===== config.mk =====
export PLATFORM = asap7
export DESIGN_NAME = prog_loader
export DESIGN_NICKNAME = d
export VERILOG_FILES = /design/src/rtl/prog_loader.sv
export SDC_FILE = /design/constraint.sdc
export NUM_CORES = 1
export LEC_CHECK = 0
export ABC_AREA = 1
export BUFFER_PORTS_ARGS = -buffer_cell BUFx2_ASAP7_75t_R
export CELL_PAD_IN_SITES_DETAIL_PLACEMENT = 1
export CELL_PAD_IN_SITES_GLOBAL_PLACEMENT = 2
export CORE_UTILIZATION = 35
export CORNER = TC
export DETAILED_ROUTE_END_ITERATION = 10
export GPL_TIMING_DRIVEN = 0
export PLACE_DENSITY_LB_ADDON = 0.08
export SYNTH_ARGS = -nofsm -noshare
export SYNTH_HDL_FRONTEND = slang
export SYNTH_SLANG_ARGS = --single-unit

===== constraint.sdc =====
# times in ps, capacitances in fF
create_clock -name clk -period 270 [get_ports clk]
set_input_delay 67.5 -clock clk [delete_from_list [all_inputs] [get_ports clk]]
set_output_delay 67.5 -clock clk [all_outputs]
set_load 2 [all_outputs]

===== src/rtl/prog_loader.sv =====
// Boot-time program loader: parses a BASE/LEN/PAYLOAD/CSUM byte stream, writes little-endian
// 32-bit words to memory and releases the core reset once the checksum matches.
module prog_loader #(
   parameter int unsigned ADDR_W = 16
) (
   input  logic              clk,
   input  logic              rst_n,
   input  logic              in_valid,
   input  logic [7:0]        in_data,
   output logic              in_ready,
   output logic              mem_we,
   output logic [ADDR_W-1:0] mem_addr,
   output logic [31:0]       mem_wdata,
   output logic              core_rst_n,
   output logic              done,
   output logic              err
);

   typedef enum logic [2:0] {SBase, SLen, SData, SCsum, SDone, SErr} state_e;

   state_e              state_q, state_d;
   logic [1:0]          cnt_q, cnt_d;
   logic [23:0]         word_q, word_d;
   logic [ADDR_W-1:0]   addr_q, addr_d;
   logic [31:0]         len_q, len_d;
   logic [7:0]          xor_q, xor_d;
   logic                in_ready_q, in_ready_d;
   logic                mem_we_q, mem_we_d;
   logic [ADDR_W-1:0]   mem_addr_q, mem_addr_d;
   logic [31:0]         mem_wdata_q, mem_wdata_d;
   logic                done_q, done_d;
   logic                err_q, err_d;

   logic        accept;
   logic        last_byte;
   logic [31:0] full;

   assign accept    = in_valid && in_ready_q;
   assign last_byte = (cnt_q == 2'd3);
   // Bytes arrive LSB first, so the newest byte lands on top of the three held ones.
   assign full      = {in_data, word_q};

   always_comb begin
      state_d     = state_q;
      cnt_d       = cnt_q;
      word_d      = word_q;
      addr_d      = addr_q;
      len_d       = len_q;
      xor_d       = xor_q;
      mem_we_d    = 1'b0;
      mem_addr_d  = mem_addr_q;
      mem_wdata_d = mem_wdata_q;

      if (accept) begin
         cnt_d  = cnt_q + 2'd1;
         word_d = full[31:8];
         unique case (state_q)
            SBase: begin
               if (last_byte) begin
                  addr_d  = full[ADDR_W-1:0];
                  state_d = (full[1:0] != 2'd0) ? SErr : SLen;
               end
            end
            SLen: begin
               if (last_byte) begin
                  len_d   = full;
                  state_d = (full == 32'd0) ? SCsum : SData;
               end
            end
            SData: begin
               xor_d = xor_q ^ in_data;
               if (last_byte) begin
                  mem_we_d    = 1'b1;
                  mem_addr_d  = addr_q;
                  mem_wdata_d = full;
                  addr_d      = addr_q + ADDR_W'(4);
                  len_d       = len_q - 32'd1;
                  if (len_q == 32'd1) begin
                     state_d = SCsum;
                  end
               end
            end
            SCsum: begin
               cnt_d   = 2'd0;
               state_d = (in_data == xor_q) ? SDone : SErr;
            end
            default: ;
         endcase
      end

      in_ready_d = (state_d != SDone) && (state_d != SErr);
      done_d     = (state_d == SDone);
      err_d      = (state_d == SErr);
   end

   always_ff @(posedge clk or negedge rst_n) begin
      if (!rst_n) begin
         state_q     <= SBase;
         cnt_q       <= 2'd0;
         word_q      <= 24'd0;
         addr_q      <= '0;
         len_q       <= 32'd0;
         xor_q       <= 8'd0;
         in_ready_q  <= 1'b0;
         mem_we_q    <= 1'b0;
         mem_addr_q  <= '0;
         mem_wdata_q <= 32'd0;
         done_q      <= 1'b0;
         err_q       <= 1'b0;
      end else begin
         state_q     <= state_d;
         cnt_q       <= cnt_d;
         word_q      <= word_d;
         addr_q      <= addr_d;
         len_q       <= len_d;
         xor_q       <= xor_d;
         in_ready_q  <= in_ready_d;
         mem_we_q    <= mem_we_d;
         mem_addr_q  <= mem_addr_d;
         mem_wdata_q <= mem_wdata_d;
         done_q      <= done_d;
         err_q       <= err_d;
      end
   end

   assign in_ready   = in_ready_q;
   assign mem_we     = mem_we_q;
   assign mem_addr   = mem_addr_q;
   assign mem_wdata  = mem_wdata_q;
   assign core_rst_n = done_q;
   assign done       = done_q;
   assign err        = err_q;

endmodule


# After elaboration in Yosys (flattened, before gate mapping)
# Cells that the tools add are included.
[totals]
register_bits = 137
inputBits = 11
output_inout_bits = 53
word_cells = 59
[op_classes]
n_addsub = 3
eq_ne = 13
muxes = 19
n_bitwise = 1
n_reduce_logical = 11
[op_table]
columns = ["cell", "count"]
rows = [
  ["$mux W32", 2],
  ["$pmux W32 S2", 1],
  ["$eq A32 B1 Y1 const B", 1],
  ["$logic_not A32 Y1", 1],
  ["$mux W16", 2],
  ["$pmux W16 S2", 1],
  ["$sub A32 B1 Y32 const B", 1],
  ["$mux W3", 6],
  ["$add A16 B3 Y16 const B", 1],
  ["$pmux W3 S4", 1],
  ["$eq A8 B8 Y1", 1],
  ["$reduce_and A4 Y1", 2],
  ["$xor A8 B8 Y8", 1],
  ["$eq A3 B2 Y1 const B", 2],
  ["$eq A3 B3 Y1 const B", 2],
  ["$ne A2 B2 Y1 const B", 3],
  ["$ne A3 B3 Y1 const B", 2],
  ["$reduce_bool A2 Y1", 3],
  ["$mux W1", 5],
  ["$eq A3 B1 Y1 const B", 1],
  ["$logic_not A3 Y1", 1],
  ["$reduce_and A3 Y1", 1],
  ["$add A2 B1 Y2 const B", 1],
  ["$eq A2 B2 Y1 const B", 1],
  ["other kinds (3)", 4],
]

# Depth between registers and ports, before layout
# Gate-level depths: netlist of run 1.
[depth]
word_depth = 7
mapped_depth = 10
ltp_nobuf = 10

# Worst setup path before layout of run 1
# No wires, ideal clock.
[synth_timing]
path_kind = "register -> register"
from = "register state_q[1]"
to = "register len_q[19]"
setup_ps = 27.9
t_arrival_ps = 268.0
path_slack_ps = -25.8
stages_incl_launch_ff = 10
n_path_buf = 0
cell_sequence = "DFFASRHQNx1 > INVx2 > AND3x4 > NAND2x2 > NOR2x2 > INVx1 > AND2x2 > AO21x1 > AO21x1 > OAI21x1"
[synth_between]
elab_chain_cells = 3
elab_cells_between_ends = 7
cone_classes = "4 x eq/ne; 1 x mux; 2 x reduce/logical"
[synth_lines]
columns = ["element", "line", "rtl"]
rows = [
  ["from (decl)", "21", "state_e state_q, state_d;"],
  ["from (signal assigned)", "98", "state_q <= SBase;"],
  ["from (signal assigned)", "111", "state_q <= state_d;"],
  ["$eq A3 B1 Y1 or $eq A3 B2 Y1 (tied branches)", "57", "unique case (state_q)"],
  ["$ne A2 B2 Y1 (no source line) or $reduce_bool A2 Y1 (tied branches)", "--", ""],
  ["$reduce_and A4 Y1 (no source line)", "--", ""],
  ["to (signal assigned)", "115", "len_q <= len_d;"],
  ["to (decl)", "25", "logic [31:0] len_q, len_d;"],
]
# Parallel ways exist; a longest one is shown, timed or not.
# A chain may end at the register's enable or synchronous reset.

# Final worst setup path of run 1
[layout_timing]
from = "register len_q[10]"
to = "register len_q[22]"
[layout_between]
elab_chain_cells = 3
[layout_lines]
columns = ["element", "line", "rtl"]
rows = [
  ["$sub A32 B1 Y32", "77", "len_d = len_q - 32'd1;"],
  ["$mux W32", "72", "if (last_byte) begin"],
  ["$pmux W32 S2", "57", ""],
]
# No other way between the ends. The select of a mux whose other input is x is not followed.

==> flow_summary_export.csv, run 1 <==
group,metric,value,unit
timing,skew,5.82,ps
clocking,cts_max_level,4,
timing,slew_headroom,0.500,
worst_setup_path,timing.rr.start,"len_q[10]$_DFFE_PN0P_",
global_routing,grt_pass1_wl,4570,µm
synth,synth_warnings,1,
clocking,cts_tree,"done",
floorplan,start_util,0.356,
timing,fmaxAchievable,3420,MHz
floorplan,boundaryPins,64,
power_and_ir_drop,p_leak,124,nW
worst_setup_path,r2r_slack,-22,ps
worst_setup_path,cp.required,335,ps
place,dp_hpwl,2200,µm
run_status,status,"complete, but fails checks",
route,wl_m2,1270,µm
timing,period_needed,292,ps
synth,ys_types,39,
clocking,clkSinkCount,137,
finish,finalNonFillerCells,1275,
worst_setup_path,reg2reg_depth,10,
floorplan,dieArea,392,µm²
worst_setup_path,crit_type,"reg2reg",
synth,ys_ff_latch,137,
route,via_per_inst,6.62,
route,route.m3.wl,1620,µm
timing,setup-violations-final,59,
route,drtIter0Drc,163,
worst_setup_path,worstPathMaxFanout,3,
route,firstDrtPassIters,4,
route,num_vias,8438,
power_and_ir_drop,switching_share,0.391,
place,place.port_buffers,62,
clocking,clk_pin_slew,16,ps
place,dp.cells,1140,
global_routing,grt_overflow_total,0,
timing,rsz0062_at_grt,"true",
synth,syn_avg_cell_area,0.137,µm²
finish,nets,1143,
clocking,numCtsBuffers,17,
clocking,cts-root-buf,"BUFx4",
power_and_ir_drop,seq_power_share,0.352,
power_and_ir_drop,p_switching,1.43,mW
finish,area_growth,33.1,%
floorplan,core_area,312,µm²
global_routing,track_usage,0.0972,
worst_setup_path,worstReg2RegEnd,"len_q[22]$_DFFE_PN0P_",
clocking,cts_buffer_depth,2,
power_and_ir_drop,p_clk_frac,0.164,
route,drcViolationCount,0,
floorplan,die-height,19.8,µm
route,top_layer,"M5",
global_routing,grt_pass1_vias,7819,
finish,nFillCells,2081,
route,final_antenna_net_count,0,
clocking,clkLatencyLatePin,87,ps
synth,netlist_area,111,µm²
timing,drv_slew,0,
route,wirelength,3110,µm
synth,yosysSeqAreaShare,0.468,
flow_run,drv_cap,0,
power_and_ir_drop,power_frac_comb,0.484,
synth,async_flop_share,1.00,
floorplan,dieWidth,19.8,µm
timing,fin_ws,-22.4,ps
finish,diodes,0,
power_and_ir_drop,total_power,3.65,mW
route,wl_m4,167,µm
hold_path,hp-class,"in2async",
global_routing,grt_start_max_net_pins,51,
power_and_ir_drop,vdd_drop_max,0.00632,V
worst_setup_path,cp-start-kind,"register",
floorplan,rows,65,
worst_setup_path,cp.arrival,358,ps
timing,fin_crit_sh,1.08,
worst_setup_path,endpoint_kind,"register",
run_status,violations,"negative setup slack",
timing,tightest_slew,160,ps
synth,synthCells,810,
synth,ys.flop_type,"DFFASRHQNx1",
finish,layout-drive-gt1-share,0.335,
power_and_ir_drop,p_int,2.22,mW
timing,hold_viol_final,0,
route,wl_per_cell,2.44,µm
place,place.gp.congestion,0.576,
power_and_ir_drop,power_density,24700,nW/µm²
==> area by class of cell <==
type	instances	area (µm²)	area share
buffer	32	5.19	0.0352
clock buffer	24	4.34	0.0294
inverter	138	6.37	0.0431
tap	130	3.79	0.0257
multi-input combinational	501	53.3	0.361
sequential	137	51.9	0.352
tie	137	5.99	0.0406
clock inverter	8	0.729	0.00494
timing repair buffer	168	16.0	0.109
==> sequential cells by signal (all words and copies together) (netlist names) <==
name / cells
err: 1
mem_addr: 16
word_q: 24
mem_we: 1
mem_wdata: 32
cnt_q: 2
len_q: 32
addr_q: 16
core_rst_n: 1
xor_q: 8
state_q: 3
in_ready: 1
==> per-stage QoR <==
step           hold slack [ps]  TNS [ps]  area (µm²)  utilization  worst slack [ps]
6_report                  6.61      -459         148        0.474             -22.4
3_3_place_gp              57.8    -11329         126        0.404             -67.5
2_1_floorplan             46.3      -259         118            -             -18.9
3_5_place_dp              58.7     -3691         127        0.407             -62.5
4_1_cts                   6.03      -349         141        0.453             -20.7
5_1_grt                   4.12     -1082         148        0.474             -30.6
==> worst max path at each step <==
stage | start | to | slack [ps]
3_5_place_dp | state_q[0]$_DFF_PN0_ | len_q[16]$_DFFE_PN0P_ | -62
5_1_grt | len_q[2]$_DFFE_PN0P_ | len_q[22]$_DFFE_PN0P_ | -31
2_1_floorplan | state_q[1]$_DFF_PN0_ | len_q[19]$_DFFE_PN0P_ | -19
6_report | len_q[10]$_DFFE_PN0P_ | len_q[22]$_DFFE_PN0P_ | -22
3_3_place_gp | rst_n | mem_addr[14]$_DFFE_PN0P_ | -67
4_1_cts | len_q[5]$_DFFE_PN0P_ | len_q[22]$_DFFE_PN0P_ | -21
==> worst max-delay path: stages (launching register included) <==
cell and delay [ps]:
DFFASRHQNx1 71, NAND2x1 29, NOR2x2 21, BUFx3 24, AND3x4 28, AND3x4 25
NAND2x1 10, INVx1 12, NAND2x1 19, OAI22x1 16, AOI21x1 14
==> routing by layer <==
metal | GRT usage | up-vias
M1 | - | 3122
M2 | 0.221 | 4938
M3 | 0.209 | 326
M4 | 0.0209 | 52
M5 | 0.0197 | 0
M6 | 0 | 0
M7 | 0 | -
==> Yosys cell counts (2+ instances only) <==
master         n  area share
OA21x2        44       0.040
AND3x1        39       0.031
XOR2x2         9       0.013
AND4x1        13       0.012
NOR2x2         4      0.0053
INVx1        131       0.052
NAND2x2        6      0.0079
OA211x2        2      0.0021
NAND2x1       56       0.044
BUFx6f         2      0.0026
BUFx2         29       0.019
NOR3x1         5      0.0072
AND2x2        19       0.015
AO22x1         3      0.0035
XNOR2x2        2      0.0029
AND5x1         2      0.0021
NAND3x1        8       0.012
INVx2          5      0.0026
OAI22x1        7      0.0092
AOI22x1        8       0.011
AO21x1       115       0.091
DFFASRHQNx1  137        0.47
NOR2x1        93       0.073
AOI21x1       16       0.017
AND3x4         2      0.0037
OR3x1          8      0.0063
OAI21x1       31       0.033
BUFx3          3      0.0024
==> cells by family after synthesis <==
| family | share of synthesized area |
|---|---|
| and+or+nand+nor | 0.225 |
| DFF | 0.468 |
| xor gates and xnor gates | 0.0159 |
| AOI/OAI and AO/OA | 0.211 |
| other | 0.000394 |
| buffers and inverters | 0.0798 |
==> layout by cell type, fill, tap and decap left out, types with 3 or more instances in the layout <==
cell and count:
DFFASRHQNx1 137, TIEHIx1 137, INVx1 124, AO21x1 113
BUFx3 103, NOR2x1 67, BUFx2 52, NAND2x1 51
OA21x2 44, AND3x1 34, BUFx6f 33, NOR2x2 31
OAI21x1 31, BUFx10 18, AND2x2 16, AOI21x1 16
AND4x1 13, NAND2x2 11, BUFx12f 10, INVx2 9
XOR2x2 9, OR3x1 8, AOI22x1 8, INVx4 7
OAI22x1 7, AND3x4 6, NAND3x2 5, NOR3x1 5
AND2x4 4, NAND3x1 4, AO21x2 3, INVx3 3
BUFx4 3
==> what timing repair did <==
| action | in CTS | in global routing |
|---|---|---|
| endpoints found under the setup margin | 107 | 102 |
| cloned | 2 | 9 |
| hold endpoints to repair | 4 | 0 |
| hold buffers | 1 | 0 |
| setup buffers | 69 | 25 |
| pin swaps | 44 | 31 |
| resized for setup | 77 | 87 |
==> power by group through the flow <==
stage          combinational, mW  clock, mW  sequential [mW]
6_report                    1.76      0.599             1.28
5_1_grt                     1.84      0.626             1.30
4_1_cts                     1.65      0.607             1.27
3_5_place_dp                1.38          0             1.32
3_3_place_gp                1.37          0             1.32
2_1_floorplan               1.09          0             1.26
Power figures use the tool's default switching activity.
==> run 2, diff against run 1 <==
--- a/config.mk
+++ b/config.mk
@@ -11,6 +11,7 @@
 export CELL_PAD_IN_SITES_GLOBAL_PLACEMENT = 2
 export CORE_UTILIZATION = 35
 export CORNER = TC
+export CTS_CLUSTER_SIZE = 28
 export DETAILED_ROUTE_END_ITERATION = 10
 export GPL_TIMING_DRIVEN = 0
 export PLACE_DENSITY_LB_ADDON = 0.08
==> constraint.sdc (replaced) <==
# times in ps, capacitances in fF
create_clock -name clk -period 270 [get_ports clk]
set_input_delay 67.5 -clock clk [delete_from_list [all_inputs] [get_ports clk]]
set_output_delay 67.5 -clock clk [all_outputs]
set_load 1 [all_outputs]
==> flow_summary_export.csv, run 2 (synthesis gave the netlist of run 1 again) <==
group,metric,value,unit
run_status,status,"complete, but fails checks",
run_status,violations,"negative setup slack",
finish,nFillCells,2081,
timing,skew,6.48,ps
timing,setup-violations-final,59,
finish,nets,1147,
route,final_antenna_net_count,0,
floorplan,dieArea,392,µm²
timing,rsz0062_at_grt,"true",
clocking,cts_tree,"done",
power_and_ir_drop,seq_power_share,0.357,
worst_setup_path,cpMostUsedCell,"NAND2x1",
worst_setup_path,cp.required,335,ps
timing,hold_ws,6.43,ps
floorplan,boundaryPins,64,
worst_setup_path,critPathBufInv,2,
worst_setup_path,slowest_stage,"DFFASRHQNx1",
clocking,cts_buffer_depth,2,
clocking,clk_pin_slew,16,ps
route,wirelength,3150,µm
finish,diodes,0,
global_routing,grt_overflow_total,0,
power_and_ir_drop,vdd_drop_max,0.00644,V
timing,drv_slew,0,
hold_path,hp-class,"in2async",
route,wl_m2,1290,µm
timing,fmaxAchievable,3430,MHz
flow_run,drv_cap,0,
timing,slew_headroom,0.487,
power_and_ir_drop,p_leak,125,nW
place,place.gp.congestion,0.576,
timing,tightest_slew,164,ps
route,wl_m4,170,µm
finish,area_growth,33.2,%
power_and_ir_drop,switching_share,0.386,
power_and_ir_drop,power_density,24300,nW/µm²
global_routing,track_usage,0.0973,
worst_setup_path,cp-start-kind,"register",
clocking,cts_max_level,4,
route,wl_per_cell,2.47,µm
global_routing,grt_start_max_net_pins,51,
timing,hold_viol_final,0,
floorplan,rows,65,
route,drcViolationCount,0,
clocking,clkLatencyLatePin,87,ps
power_and_ir_drop,p_switching,1.38,mW
worst_setup_path,max_stage_delay,67,ps
route,firstDrtPassIters,3,
global_routing,grt_pass1_vias,7825,
power_and_ir_drop,power_frac_comb,0.476,
worst_setup_path,path_cells,"NAND2x1 -> NOR2x2 -> BUFx3 -> AND3x4 -> AND3x4 -> NAND2x1 -> INVx1 -> NAND2x1 -> OAI22x1 -> AOI21x1",
finish,layout-drive-gt1-share,0.333,
worst_setup_path,path_delay_family,"simple AND/OR/NAND/NOR gates",
power_and_ir_drop,p_int,2.20,mW
finish,finalNonFillerCells,1279,
floorplan,dieWidth,19.8,µm
global_routing,grt_pass1_wl,4570,µm
worst_setup_path,endpoint_kind,"register",
route,drtIter0Drc,157,
timing,fin_ws,-21.7,ps
clocking,cts-root-buf,"BUFx4",
place,place.port_buffers,62,
floorplan,start_util,0.356,
timing,fin_crit_sh,1.08,
route,num_vias,8559,
clocking,numCtsBuffers,17,
worst_setup_path,crit_type,"reg2reg",
worst_setup_path,worstPathMaxFanout,4,
finish,final_cell_mix,"DFFASRHQNx1, TIEHIx1, INVx1",
place,dp.cells,1140,
route,via_per_inst,6.69,
power_and_ir_drop,total_power,3.59,mW
place,dp_hpwl,2200,µm
route,route.m3.wl,1640,µm
floorplan,die-height,19.8,µm
timing,period_needed,292,ps
clocking,clkSinkCount,137,
power_and_ir_drop,p_clk_frac,0.167,
worst_setup_path,cp.arrival,357,ps
timing,setup_tns,-486,ps
floorplan,core_area,312,µm²
run 2: final cells by class:
class,count,area (µm²),area share
clock inverter,8,0.729,0.00493
sequential,137,51.9,0.351
tie,137,5.99,0.0405
multi-input combinational,501,53.0,0.359
timing repair buffer,172,16.4,0.111
buffer,32,5.19,0.0351
clock buffer,24,4.34,0.0294
inverter,138,6.37,0.0431
tap,130,3.79,0.0256
run 2: timing repair:
action                                  CTS  global route
pin swaps                                41            36
hold buffers                              1             0
resized for setup                        76            79
endpoints found under the setup margin  107           101
hold endpoints to repair                  4             0
cloned                                    2            12
setup buffers                            69            26
run 2: power by group through the flow:
stage | Clock, mW | Combinational (mW) | Sequential (mW)
detailed placement | 0 | 1.34 | 1.32
finish | 0.599 | 1.71 | 1.28
CTS | 0.607 | 1.60 | 1.27
global placement | 0 | 1.33 | 1.32
global route | 0.626 | 1.79 | 1.30
floorplan | 0 | 1.05 | 1.26
run 2: per-layer routing:
metal | share of wire | GRT usage | vias up
M1 | - | - | 3130
M2 | 0.41 | 0.221 | 5059
M3 | 0.52 | 0.210 | 318
M4 | 0.054 | 0.0209 | 52
M5 | 0.016 | 0.0197 | 0
M6 | 0 | 0 | 0
M7 | 0 | 0 | -
run 2: final timing paths:
| kind | slack, ps | cells past startpoint | to | start |
|---|---|---|---|---|
| hold / removal | 6 | 2 | len_q[24]$_DFFE_PN0P_ | rst_n |
| max in group asynchronous | 110 | 4 | addr_q[14]$_DFFE_PN0P_ | rst_n |
| hold reg to reg | 58 | 1 | addr_q[14]$_DFFE_PN0P_ | addr_q[14]$_DFFE_PN0P_ |
| setup / recovery | -22 | 10 | len_q[22]$_DFFE_PN0P_ | len_q[2]$_DFFE_PN0P_ |
| setup reg to reg | -22 | 10 | len_q[22]$_DFFE_PN0P_ | len_q[2]$_DFFE_PN0P_ |
| min in group clk | 10 | 2 | mem_wdata[25]$_DFFE_PN0P_ | in_data[1] |
run 2: worst register-to-register path, stage by stage (launching register included):
cell	delay (ps)
DFFASRHQNx1	67
NAND2x1	26
NOR2x2	26
BUFx3	26
AND3x4	29
AND3x4	26
NAND2x1	10
INVx1	12
NAND2x1	19
OAI22x1	16
AOI21x1	14
run 2: stage by stage:
stage	utilization	worst slack [ps]	instance area, µm²
after CTS	0.453	-20.7	141
after detailed placement	0.407	-62.5	127
final	0.474	-21.7	148
after global placement	0.404	-67.5	126
after floorplan	-	-18.9	118
after global routing	0.474	-30.6	148
==> run 3, diff against run 2 <==
--- a/config.mk
+++ b/config.mk
@@ -9,7 +9,7 @@
 export BUFFER_PORTS_ARGS = -buffer_cell BUFx2_ASAP7_75t_R
 export CELL_PAD_IN_SITES_DETAIL_PLACEMENT = 1
 export CELL_PAD_IN_SITES_GLOBAL_PLACEMENT = 2
-export CORE_UTILIZATION = 35
+export CORE_UTILIZATION = 30
 export CORNER = TC
 export CTS_CLUSTER_SIZE = 28
 export DETAILED_ROUTE_END_ITERATION = 10
==> flow_summary_export.csv, run 3 (synthesis gave the netlist of run 1 again) <==
group,metric,value,unit
finish,area_growth,30.8,%
finish,regArea,51.9,µm²
flow_run,drv_cap,0,
worst_setup_path,timing.rr.start,"len_q[5]$_DFFE_PN0P_",
worst_setup_path,cp-startpoint,"len_q[5]$_DFFE_PN0P_",
worst_setup_path,path_cells,"NAND2x1 -> NOR2x2 -> BUFx6f -> AND3x4 -> AND3x4 -> NAND2x1 -> INVx1 -> NAND2x1 -> OAI22x1 -> AOI21x1",
run_status,status,"complete, but fails checks",
power_and_ir_drop,power_density,24600,nW/µm²
worst_setup_path,cp.arrival,361,ps
floorplan,dieWidth,21.2,µm
worst_setup_path,crit_type,"reg2reg",
finish,nFillCells,2249,
power_and_ir_drop,p_clk_frac,0.181,
finish,fin_util,0.400,
power_and_ir_drop,vdd_drop_max,0.00583,V
power_and_ir_drop,p_switching,1.36,mW
floorplan,die-height,21.2,µm
timing,setup-violations-final,31,
finish,nets,1129,
floorplan,boundaryPins,64,
timing,fin_ws,-25.1,ps
power_and_ir_drop,power_frac_comb,0.462,
finish,design_area,145,µm²
route,wl_m4,147,µm
global_routing,grt_start_max_net_pins,53,
route,num_vias,8406,
route,wirelength,3220,µm
timing,rsz0062_at_grt,"true",
place,place.port_buffers,62,
route,firstDrtPassIters,3,
power_and_ir_drop,p_int,2.21,mW
worst_setup_path,r2r_slack,-25,ps
global_routing,grt_pass1_wl,4790,µm
clocking,numCtsBuffers,17,
finish,multiInputGateArea,51.9,µm²
run_status,violations,"negative setup slack",
global_routing,grt_overflow_total,0,
timing,skew,5.59,ps
clocking,clkSinkCount,137,
clocking,cts-root-buf,"BUFx4",
timing,drv_slew,0,
worst_setup_path,max_stage_delay,65,ps
clocking,clk_pin_slew,16,ps
route,route.m3.wl,1660,µm
finish,layout-drive-gt1-share,0.308,
worst_setup_path,slowest_stage,"DFFASRHQNx1",
clocking,clkLatencyLatePin,87,ps
place,placed_cell_area,127,µm²
clocking,cts_max_level,4,
worst_setup_path,endpoint_kind,"register",
route,drcViolationCount,0,
finish,finalNonFillerCells,1270,
clocking,cts_tree,"done",
place,dp.cells,1150,
timing,slew_headroom,0.558,
finish,final_cell_mix,"DFFASRHQNx1, TIEHIx1, INVx1",
global_routing,track_usage,0.0878,
floorplan,start_util,0.306,
timing,hold_viol_final,0,
worst_setup_path,worstPathMaxFanout,4,
timing,tightest_slew,142,ps
route,via_per_inst,6.62,
power_and_ir_drop,total_power,3.57,mW
worst_setup_path,cp.required,336,ps
floorplan,core_area,362,µm²
place,post-place-ws,-61.7,ps
global_routing,grt_pass1_vias,7906,
route,drtIter0Drc,132,
place,dp_hpwl,2320,µm
timing,period_needed,295,ps
place,place.gp.congestion,0.567,
power_and_ir_drop,switching_share,0.381,
floorplan,dieArea,451,µm²
finish,diodes,0,
clocking,cts_buffer_depth,2,
timing,fin_crit_sh,1.09,
worst_setup_path,cp-start-kind,"register",
route,wl_m2,1370,µm
route,wl_per_cell,2.54,µm
power_and_ir_drop,seq_power_share,0.357,
hold_path,hp-class,"in2async",
route,final_antenna_net_count,0,
worst_setup_path,cpMostUsedCell,"NAND2x1",
power_and_ir_drop,p_leak,119,nW
timing,fmaxAchievable,3390,MHz
floorplan,rows,70,
run 3: path summary, 6_finish.rpt:
path                            depth (start not counted)                   endpoint
min in group clk                                        2  mem_wdata[29]$_DFFE_PN0P_
worst max-delay path                                   10      len_q[22]$_DFFE_PN0P_
worst min-delay path                                    2      len_q[25]$_DFFE_PN0P_
max in group asynchronous                               4   mem_wdata[3]$_DFFE_PN0P_
worst min register to register                          1     addr_q[14]$_DFFE_PN0P_
worst max register to register                         10      len_q[22]$_DFFE_PN0P_
run 3: layout make-up:
cell class	instances	area share
flip-flops and latches	137	0.358
plain buffers	32	0.0325
tie cells	137	0.0413
clock buffers	25	0.0341
well taps	140	0.0281
repair buffers	155	0.0999
multi-input cells	500	0.358
inverters	138	0.0440
clock inverters	6	0.00392
run 3: through the flow:
stage	hold slack, ps	TNS (ps)
final	6.73	-270
after global routing	2.79	-643
after CTS	6.59	-347
after detailed placement	57.9	-3770
after global placement	57.6	-12139
after floorplan	46.3	-259
run 3: per-layer routing:
metal / share of wire / vias up / global-route usage
M5: 0.014 / 0 / 0.0164
M3: 0.52 / 287 / 0.185
M6: 0 / 0 / 0
M4: 0.046 / 53 / 0.0192
M1: - / 3092 / -
M7: 0 / - / 0
M2: 0.42 / 4974 / 0.205
run 3: repair_timing:
action,CTS,global route
setup endpoints to repair,107,94
cloned,3,2
pin swaps,38,28
hold buffers,1,0
endpoints found under the hold margin,11,0
resized for setup,80,27
setup buffers,68,19
run 3: critical path: cells and delay by family, from the launching register on:
family          cells  cell delay, ps
flops               1              65
buf+inv             2              37
simple gates        6             138
compound gates      2              31
run 3: power groups by stage:
stage	sequential, mW	clock [mW]	combinational (mW)
final	1.27	0.647	1.65
after global routing	1.29	0.675	1.73
after CTS	1.28	0.657	1.61
after detailed placement	1.32	0	1.35
after global placement	1.33	0	1.34
after floorplan	1.26	0	1.05
